### src/rtl/rr_arbiter8.sv
// Eight-client round-robin arbiter with registered one-hot/indexed grant,
// a mandatory one-cycle gap between grants and an optional hold limit.
module rr_arbiter8 #(
  parameter int MAX_HOLD = 16
) (
  input  logic       clk,
  input  logic       rst_n,
  input  logic       en,
  input  logic [7:0] req,
  output logic [7:0] gnt,
  output logic [2:0] gnt_idx,
  output logic       gnt_valid,
  output logic       preempt
);

  localparam int HW = (MAX_HOLD < 1) ? 1 : $clog2(MAX_HOLD + 1);
  localparam logic [HW-1:0] HOLD_MAX = HW'(MAX_HOLD);
  localparam bit HOLD_EN = (MAX_HOLD != 0);

  typedef enum logic [1:0] {IDLE, BUSY, GAP} state_t;

  state_t          r_state, w_state;
  logic [7:0]      r_gnt, w_gnt;
  logic [2:0]      r_idx, w_idx;
  logic            r_valid, w_valid;
  logic            r_pre, w_pre;
  logic [2:0]      r_ptr, w_ptr;
  logic [HW-1:0]   r_hold, w_hold;
  logic [2:0]      w_sel;
  logic            w_hit;

  // Walk the search order backwards so the last hit is the first in priority.
  always_comb begin
    logic [2:0] cand;
    w_sel = 3'd0;
    w_hit = 1'b0;
    for (int k = 7; k >= 0; k--) begin
      cand = r_ptr + 3'(k);
      if (req[cand]) begin
        w_sel = cand;
        w_hit = 1'b1;
      end
    end
  end

  always_comb begin
    w_state = r_state;
    w_gnt   = r_gnt;
    w_idx   = r_idx;
    w_valid = r_valid;
    w_pre   = 1'b0;
    w_ptr   = r_ptr;
    w_hold  = r_hold;
    case (r_state)
      BUSY: begin
        // Release wins over the hold limit when both happen together.
        if (!req[r_idx] || (HOLD_EN && r_hold == HOLD_MAX)) begin
          w_state = GAP;
          w_gnt   = 8'h00;
          w_idx   = 3'd0;
          w_valid = 1'b0;
          w_ptr   = r_idx + 3'd1;
          w_hold  = '0;
          w_pre   = req[r_idx];
        end else if (HOLD_EN) begin
          w_hold = r_hold + 1'b1;
        end
      end
      default: begin
        if (en && w_hit) begin
          w_state = BUSY;
          w_gnt   = 8'h01 << w_sel;
          w_idx   = w_sel;
          w_valid = 1'b1;
          w_hold  = HW'(1);
        end else begin
          w_state = IDLE;
          w_gnt   = 8'h00;
          w_idx   = 3'd0;
          w_valid = 1'b0;
        end
      end
    endcase
  end

  always_ff @(posedge clk or negedge rst_n) begin
    if (!rst_n) begin
      r_state <= IDLE;
      r_gnt   <= 8'h00;
      r_idx   <= 3'd0;
      r_valid <= 1'b0;
      r_pre   <= 1'b0;
      r_ptr   <= 3'd0;
      r_hold  <= '0;
    end else begin
      r_state <= w_state;
      r_gnt   <= w_gnt;
      r_idx   <= w_idx;
      r_valid <= w_valid;
      r_pre   <= w_pre;
      r_ptr   <= w_ptr;
      r_hold  <= w_hold;
    end
  end

  assign gnt       = r_gnt;
  assign gnt_idx   = r_idx;
  assign gnt_valid = r_valid;
  assign preempt   = r_pre;

endmodule

### config.mk
export PLATFORM = asap7
export DESIGN_NAME = rr_arbiter8
export DESIGN_NICKNAME = d
export VERILOG_FILES = /design/src/rtl/rr_arbiter8.sv
export SDC_FILE = /design/constraint.sdc
export NUM_CORES = 1
export LEC_CHECK = 0
export BUFFER_PORTS_ARGS = -buffer_cell BUFx2_ASAP7_75t_R
export CAP_MARGIN = 20
export CORE_MARGIN = 1.2
export CORE_UTILIZATION = 45
export CORNER = BC
export CTS_CLUSTER_SIZE = 14
export DETAILED_ROUTE_END_ITERATION = 8
export PLACE_DENSITY = 0.66
export SLEW_MARGIN = 30
export SYNTH_ARGS = -nofsm -noshare
export SYNTH_HDL_FRONTEND = slang
export SYNTH_SLANG_ARGS = --single-unit
### constraint.sdc
# times in ps, capacitances in fF
create_clock -name clk -period 682 [get_ports clk]
set_input_delay 0 -clock clk [delete_from_list [all_inputs] [get_ports clk]]
set_output_delay 0 -clock clk [all_outputs]
set_load 1 [all_outputs]
==> results of run 1 <==
[state kept, by name, indices dropped and copies added (netlist names)]
| signal | cells |
|---|---|
| gnt | 8 |
| r_hold | 5 |
| gnt_idx | 3 |
| r_ptr | 3 |
| r_state | 2 |
| preempt | 1 |
[Yosys cell counts, drive strengths merged]
cell / n
NOR2: 12
NOR3: 1
OR2: 5
AO221: 3
OA22: 4
BUF: 9
AOI22: 1
OA31: 2
AO21: 14
OA211: 20
AND4: 4
OAI21: 4
NAND2: 25
INV: 27
XNOR2: 7
AOI21: 3
DFFASRHQN: 22
AOI211: 2
AND2: 12
AND3: 6
AO32: 8
TIEHI: 1
AO22: 4
XOR2: 2
OR3: 16
OA21: 6
OR4: 2
[layout make-up]
class / instances / area (µm²)
tie: 22 / 0.9623
timing repair buffer: 27 / 1.968
fill: 359 / 27.29
clock buffer: 4 / 0.3937
inverter: 27 / 1.196
sequential: 22 / 8.340
tap: 56 / 1.633
multi-input combinational: 163 / 17.41
[layer usage]
metal	global-route usage, %	vias to the layer above
M1	-	853
M2	13.95	1208
M3	12.22	83
M4	2.009	14
M5	1.195	0
M6	0	0
M7	0	-
[where the power goes]
part           switching [mW]  internal (mW)
Sequential             0.0316         0.0621
Combinational           0.180          0.183
Clock                  0.0148         0.0126
[worst reg2reg max path, stage by stage, from the launching register on]
cell and delay [ps]:
DFFASRHQNx1 123, AND2x2 55, XNOR2x2 28, OR3x1 28
NAND2x1 18, AO221x1 27, AND4x1 28, AO21x2 19
AO32x1 20
[final timing paths]
kind | from | endpoint | slack (ps)
min in group clk | en | r_hold[0] | 4
max reg2reg | r_ptr[1] | gnt[1] | 325
max | r_ptr[1] | gnt[1] | 325
min | rst_n | r_hold[2] | 4
max in group asynchronous | rst_n | gnt[0] | 659
min reg2reg | gnt[7] | gnt[7] | 46
[logic make-up (layout without fill, tap and decap cells)]
logic type / count (synthesis) / after routing / share of synthesized area [%]
xor gates and xnor gates: 9 / 9 / 5.162
buffers and inverters: 36 / 58 / 7.769
and+or+nand+nor: 83 / 83 / 26.96
other: 1 / 22 / 0.1564
AOI/OAI and AO/OA: 71 / 71 / 30.14
DFF: 22 / 22 / 29.82
[stage by stage]
stage                     instance area [µm²]  utilization (%)  std cells  power, mW
after floorplan                         28.88                -        243     0.4251
after global placement                  31.22            52.73        313     0.4552
after detailed placement                31.22            52.73        313     0.4570
after CTS                               31.90            53.89        321     0.4844
after global routing                    31.90            53.89        321     0.5046
final                                   31.90            53.89        321     0.4835
==> impl_metrics.csv, run 1 <==
group,metric,value,unit
run_status,status,"complete, no violations",
route,routed.top_layer,"M5",
floorplan,dieArea,105.7,µm²
clock_tree,cts_buffers,3,
synthesis,yosys_warnings,1,
route,remaining_drc_errors,0,
worst_setup_path,crit_required,705,ps
synthesis,synth-seq-area-share,29.82,%
synthesis,ys_types,36,
timing,setup_viol,0,
floorplan,rows,28,
global_route,grt_use_total,6.083,%
route,routed-wl-m3,262,µm
synthesis,syn_inst,222,
worst_setup_path,crit_cells,8,
timing,slew_violations,0,
route,wl_m4,37,µm
global_route,grt_max_degree,34,
power_and_ir_drop,p_leak,16.74,nW
power_and_ir_drop,ir_drop,2.645,mV
power_and_ir_drop,p_per_area,15160,nW/µm²
worst_setup_path,crit_chain,"AND2x2, XNOR2x2, OR3x1, NAND2x1, AO221x1, AND4x1, AO21x2, AO32x1",
timing,finalWorstSetupSlack,324.9,ps
worst_setup_path,crit_type,"flip-flop to flip-flop",
global_route,grt_pass1_vias,1957,
min_path,hold_path.class,"input pin to async pin",
finish,nets,277,
clock_tree,cts_setup_buffers,0,
worst_setup_path,start_kind,"flip-flop",
route,vias_per_cell,6.723,
timing,rsz0062_at_grt,"false",
worst_setup_path,max_stage_delay,123,ps
synthesis,synth_top_area_cell,"DFFASRHQNx1",
synthesis,ys_ff_latch,22,
job,drv_cap,0,
clock_tree,ctsResizeCount,0,
synthesis,ys_top_cells_by_area,"DFFASRHQNx1 30%, OA211x2 8.3%, NAND2x1 7.5%",
synthesis,synth_top_area_share,29.82,%
worst_setup_path,cp_top_family,"flip-flops",
finish,layout_commonest_cell,"BUFx2",
clock_tree,path_clk_slew,27,ps
worst_setup_path,endpoint_kind,"flip-flop",
finish,syn_to_final_growth,14.08,%
floorplan,dieHeight,10.28,µm
timing,min_period,357.1,ps
worst_setup_path,critPathSlowestCell,"DFFASRHQNx1",
route,wire_per_inst,1.667,µm
clock_tree,clock_sinks,22,
worst_setup_path,reg2regPathDepth,8,
worst_setup_path,cp_max_fo,33,
route,m2_length,221,µm
timing,hold_viol,0,
clock_tree,cts_hold_buf,4,
finish,layout_common_cells,"30 x BUFx2, 26 x INVx1, 24 x NAND2x1, 22 x DFFASRHQNx1, 22 x TIEHIx1",
route,first_pass_iters,4,
timing,slew_headroom,34.06,%
timing,clock.fmax,2800,MHz
finish,n_antenna_cell,0,
clock_tree,cts_tree,"built",
global_route,grt-ovfl-total,0,
placed_design,port_buffers,23,
timing,hold_ws,3.631,ps
timing,worst_pin_slew,211.0,ps
route,drtIter0Drc,47,
timing,period_share,52.36,%
timing,clock_skew,2.669,ps
clock_tree,h-tree-depth,1,
clock_tree,cts_buffer_depth,2,
floorplan,start_util,47.24,%
worst_setup_path,crit_buf_inv,0,
clock_tree,clockRootBuffer,"BUFx2",
finish,drive_gt1_share,35.47,%
worst_setup_path,critPathArrivalTime,380,ps
floorplan,die_x,10.28,µm
placed_design,dpl.hpwl,425.6,µm
route,drtAntennaViolNets,0,
clock_tree,clk_latency,35,ps
timing,setup-tns-final,0,ps
route,wl,535,µm
placed_design,place.gp.congestion,0.5452,
route,num_vias,2158,
synthesis,syn_area,27.96,µm²
synthesis,syn_area_per_cell,0.1260,µm²
floorplan,ios,24,
global_route,grt_pass1_wl,879,µm
floorplan,core,59.19,µm²
placed_design,place_ws,339.7,ps
Note: power is estimated with default switching activity, not from simulation.
==> inputs of run 2 (changes only) <==
- clock period: 682 -> 366 ps (I/O delays scaled with it)
==> run 2 against run 1 <==
Clock power rose by 57%. Register-to-register slack got worse by 270 ps. Design area rose by 0.14%. Critical path depth is the same. Via count increased by 1.7%. Routed wire length grew 4.1%. Combinational power grew 93%. Largest power group unchanged.
==> impl_metrics.csv, run 2 (same netlist as run 1, synthesis figures left out) <==
group,metric,value,unit
run_status,status,"complete, no violations",
finish,fin_area,31.94,µm²
power_and_ir_drop,power_frac_comb,77.9,%
worst_setup_path,crit_cells,8,
worst_setup_path,crit_type,"flip-flop to flip-flop",
placed_design,placed_cell_area,31.36,µm²
worst_setup_path,cp-startpoint,"r_ptr[0]",
clock_tree,cts_buffers,3,
floorplan,rows,28,
finish,nets,278,
global_route,grt_use_m2,14.97,%
route,m2_length,229,µm
floorplan,die_x,10.28,µm
timing,hold_viol,0,
finish,regArea,8.340,µm²
power_and_ir_drop,power,896.9,µW
finish,layout_commonest_cell,"BUFx2",
finish,multi_input_area,17.41,µm²
route,first_pass_iters,2,
route,drtAntennaViolNets,0,
placed_design,port_buffers,23,
clock_tree,clock_sinks,22,
clock_tree,h-tree-depth,1,
power_and_ir_drop,power_switching_share,48.03,%
timing,hold_ws,2.571,ps
global_route,grt_pass1_wl,906,µm
route,remaining_drc_errors,0,
timing,min_period,315.0,ps
worst_setup_path,cp_max_fo,14,
finish,syn_to_final_growth,14.24,%
worst_setup_path,critPathArrivalTime,349,ps
placed_design,place.gp.congestion,0.5563,
power_and_ir_drop,clkPwrFrac,4.8,%
finish,layout_common_cells,"30 x BUFx2, 26 x INVx1, 24 x NAND2x1, 22 x DFFASRHQNx1, 22 x TIEHIx1",
route,wl,557,µm
worst_setup_path,endpoint_kind,"flip-flop",
finish,final_core_util,53.97,%
route,wl_m4,44,µm
worst_setup_path,crit_buf_inv,1,
clock_tree,cts_setup_buffers,0,
worst_setup_path,reg2reg_to,"gnt[3]",
floorplan,dieArea,105.7,µm²
clock_tree,clk_latency,36,ps
power_and_ir_drop,p_int,466.1,µW
global_route,grt_max_degree,28,
global_route,busiest_layer,"M2",
floorplan,core,59.19,µm²
job,drv_cap,0,
power_and_ir_drop,p_switching,430.8,µW
worst_setup_path,start_kind,"flip-flop",
clock_tree,clockRootBuffer,"BUFx2",
timing,clock.fmax,3175,MHz
power_and_ir_drop,p_per_area,28080,nW/µm²
global_route,grt_use_total,6.342,%
worst_setup_path,crit_chain,"INVx2, OA211x2, OR3x1, AO21x1, OA211x2, OR4x1, OA21x2, AO32x1",
finish,drive_gt1_share,35.71,%
finish,nFillCells,348,
timing,period_share,86.06,%
timing,rsz0062_at_grt,"false",
min_path,hold_path.class,"input pin to async pin",
global_route,m4_usage,1.600,%
worst_setup_path,cp_top_family,"compound AO/OA/AOI/OAI gates",
timing,setup-tns-final,0,ps
power_and_ir_drop,p_leak,16.76,nW
route,drtIter0Drc,39,
global_route,grt-ovfl-total,0,
timing,slew_violations,0,
worst_setup_path,reg2regPathDepth,8,
worst_setup_path,critPathMostFrequentCell,"OA211x2",
worst_setup_path,crit_required,400,ps
finish,n_antenna_cell,0,
route,routed-wl-m3,268,µm
timing,setup_viol,0,
global_route,grt_pass1_vias,1925,
route,num_vias,2195,
clock_tree,path_clk_slew,29,ps
worst_setup_path,r2r_slack,51,ps
worst_setup_path,timing.rr.start,"r_ptr[0]",
clock_tree,cts_buffer_depth,2,
timing,clock_skew,3.040,ps
route,vias_per_cell,6.817,
placed_design,dpl.hpwl,444.9,µm
route,wire_per_inst,1.730,µm
floorplan,ios,24,
floorplan,start_util,47.24,%
finish,largest_register_ffs,8,
timing,slew_headroom,73.34,%
power_and_ir_drop,p_seq_share,17.3,%
worst_setup_path,critPathSlowestCell,"DFFASRHQNx1",
timing,worst_pin_slew,85.32,ps
worst_setup_path,max_stage_delay,81,ps
global_route,gr-usage-m3,12.50,%
power_and_ir_drop,ir_drop,4.754,mV
floorplan,dieHeight,10.28,µm
clock_tree,cts_tree,"built",
[run 2: cell count changes in the layout (fill, tap and decap cells not counted), sizes merged]
| cell | delta |
|---|---|
| INV | +1 |
[run 2: cell type report]
cell class	instances	share of cell area (%)
inverter	27	3.743
clock buffer	3	0.6846
timing repair buffer	28	6.618
tap	56	5.112
clock inverter	1	0.2282
sequential	22	26.11
multi-input combinational	163	54.50
tie	22	3.012
[run 2: through the flow]
stage,instances,worst slack (ps)
3_3_place_gp,314,60.24
4_1_cts,322,54.22
2_1_floorplan,243,99.29
6_report,322,51.02
5_1_grt,322,46.44
3_5_place_dp,314,57.79
[run 2: worst max path at each step]
stage | to | slack (ps)
5_1_grt | gnt[5] | 46
6_report | gnt[3] | 51
4_1_cts | gnt[3] | 54
3_3_place_gp | gnt[3] | 60
3_5_place_dp | gnt[3] | 58
2_1_floorplan | gnt[6] | 99
[run 2: worst min-delay path: stages]
cell	delay, ps
BUFx2	10
BUFx2	11
BUFx2	11
BUFx2	35
[run 2: what timing repair did]
action	CTS	global route
hold buffers	4	0
gates resized for setup	0	0
hold endpoints to repair	26	0
[run 2: metal layers]
metal | vias to the layer above | share of wire, %
M3 | 120 | 48
M5 | 0 | 2.7
M4 | 12 | 7.9
M1 | 855 | -
M7 | - | 0
M2 | 1208 | 41
M6 | 0 | 0
[run 2: power by group through the flow]
stage / Clock [mW] / Sequential (mW) / Combinational (mW)
global placement: 0 / 0.158 / 0.691
finish: 0.0429 / 0.156 / 0.698
global route: 0.0454 / 0.158 / 0.728
CTS: 0.0430 / 0.155 / 0.696
floorplan: 0 / 0.139 / 0.653
detailed placement: 0 / 0.158 / 0.694
==> inputs of run 3 (changes only) <==
- CORE_ASPECT_RATIO: not set -> 1.1
==> run 3 against run 2 <==
Combinational power increased by 2%. Clock power decreased by 3%. Register-to-register slack improved by 16 ps. Clock-buffer cell count unchanged. Via count increased by 0.18%. Sequential cell count unchanged. Hold slack got worse by 1.0 ps. Sequential share of layout area decreased by 0.12 points. Worst setup slack improved by 16 ps. Global-route usage increased by 0.075 points. Largest cell class unchanged. Clock skew increased by 1.7 ps. Largest power group unchanged. Sequential power decreased by 9%.
==> impl_metrics.csv, run 3 (same netlist as run 1, synthesis figures left out) <==
group,metric,value,unit
run_status,status,"complete, no violations",
placed_design,placed_cell_area,31.51,µm²
min_path,hold_path.class,"input pin to async pin",
global_route,grt_max_degree,34,
power_and_ir_drop,ir_drop,4.842,mV
timing,min_period,299.1,ps
floorplan,dieArea,105.8,µm²
timing,hold_viol,0,
timing,hold_ws,1.533,ps
worst_setup_path,endpoint_kind,"flip-flop",
floorplan,dieHeight,10.67,µm
global_route,grt-ovfl-total,0,
clock_tree,cts_buffer_depth,2,
global_route,grt_pass1_wl,891,µm
placed_design,place_ws,81.52,ps
finish,drive_gt1_share,35.96,%
timing,setup-tns-final,0,ps
placed_design,place.gp.congestion,0.5454,
clock_tree,cts_tree,"built",
worst_setup_path,cp_max_fo,33,
power_and_ir_drop,p_leak,16.76,nW
finish,fin_area,32.09,µm²
worst_setup_path,crit_type,"flip-flop to flip-flop",
placed_design,dpl.hpwl,443.9,µm
clock_tree,clockRootBuffer,"BUFx2",
floorplan,start_util,46.33,%
worst_setup_path,start_kind,"flip-flop",
finish,layout_common_cells,"30 x BUFx2, 26 x INVx1, 24 x NAND2x1, 22 x DFFASRHQNx1, 22 x TIEHIx1",
floorplan,core,60.36,µm²
clock_tree,path_clk_slew,31,ps
route,num_vias,2199,
timing,clock_skew,4.719,ps
finish,nets,279,
route,vias_per_cell,6.725,
worst_setup_path,cp_top_family,"simple AND/OR/NAND/NOR gates",
timing,setup_viol,0,
timing,finalWorstSetupSlack,66.90,ps
power_and_ir_drop,power,893.7,µW
power_and_ir_drop,p_per_area,27850,nW/µm²
clock_tree,cts_setup_buffers,0,
route,drtAntennaViolNets,0,
worst_setup_path,timing.rr.start,"r_ptr[1]",
route,wire_per_inst,1.685,µm
job,drv_cap,0,
floorplan,rows,30,
worst_setup_path,max_stage_delay,43,ps
worst_setup_path,critPathSlowestCell,"DFFASRHQNx1",
timing,rsz0062_at_grt,"false",
worst_setup_path,crit_chain,"BUFx3, AND2x2, XNOR2x2, OR3x1, NAND2x1, AO221x1, AND4x1, AO21x2, AO32x1",
timing,period_share,81.72,%
placed_design,dp_cells,319,
clock_tree,cts_buffers,3,
route,wl,551,µm
route,first_pass_iters,3,
clock_tree,clock_sinks,22,
finish,instances_no_fill,327,
placed_design,port_buffers,23,
finish,final_core_util,53.16,%
timing,clock.fmax,3343,MHz
worst_setup_path,critPathArrivalTime,321,ps
clock_tree,h-tree-depth,1,
route,drtIter0Drc,40,
worst_setup_path,crit_buf_inv,1,
timing,worst_pin_slew,79.04,ps
timing,slew_headroom,75.30,%
timing,slew_violations,0,
global_route,grt_use_total,6.417,%
worst_setup_path,cp-startpoint,"r_ptr[1]",
finish,n_antenna_cell,0,
finish,syn_to_final_growth,14.76,%
clock_tree,clk_latency,37,ps
finish,layout_commonest_cell,"BUFx2",
finish,largest_register_ffs,8,
worst_setup_path,crit_required,388,ps
floorplan,die_x,9.916,µm
floorplan,ios,24,
route,remaining_drc_errors,0,
global_route,grt_pass1_vias,2019,
run 3: area by class of cell:
type	instances	area, µm²
Fill cell	362	28.27
Multi-Input combinational cell	163	17.41
Sequential cell	22	8.340
Timing Repair Buffer	29	2.143
Tap cell	60	1.750
Inverter	27	1.196
Tie cell	22	0.9623
Clock buffer	3	0.2187
Clock inverter	1	0.07290
run 3: timing repair:
action / 4_1_cts / 5_1_grt
hold endpoints to repair: 26 / 0
endpoints found under the setup margin: 0 / 0
gates resized for setup: 0 / 0
hold buffers: 4 / 0
run 3: where the power goes:
| part | total (mW) | switching, mW | internal (mW) | leakage (nW) |
|---|---|---|---|---|
| clock | 0.0417 | 0.0290 | 0.0128 | 0.179 |
| combinational | 0.710 | 0.372 | 0.338 | 14.2 |
| sequential | 0.142 | 0.0260 | 0.116 | 2.33 |
run 3: worst reg2reg max path: stages, from the launching register on:
cell	delay [ps]
DFFASRHQNx1	43
BUFx3	36
AND2x2	41
XNOR2x2	27
OR3x1	28
NAND2x1	17
AO221x1	26
AND4x1	28
AO21x2	19
AO32x1	20
run 3: layer usage:
metal	vias up	global-route usage, %	wire [µm]
M7	-	0	0
M6	0	0	0
M5	0	2.094	14
M4	11	0.8009	29
M3	87	14.75	295
M2	1244	13.19	212
M1	857	-	-
run 3: worst paths after layout:
check | end | slack, ps | cells after the start
setup / recovery | gnt[1] | 67 | 9
max in group asynchronous | gnt[4] | 344 | 4
min in group clk | r_hold[0] | 4 | 5
hold / removal | r_hold[3] | 2 | 4
setup reg to reg | gnt[1] | 67 | 9
hold reg to reg | gnt[0] | 46 | 2
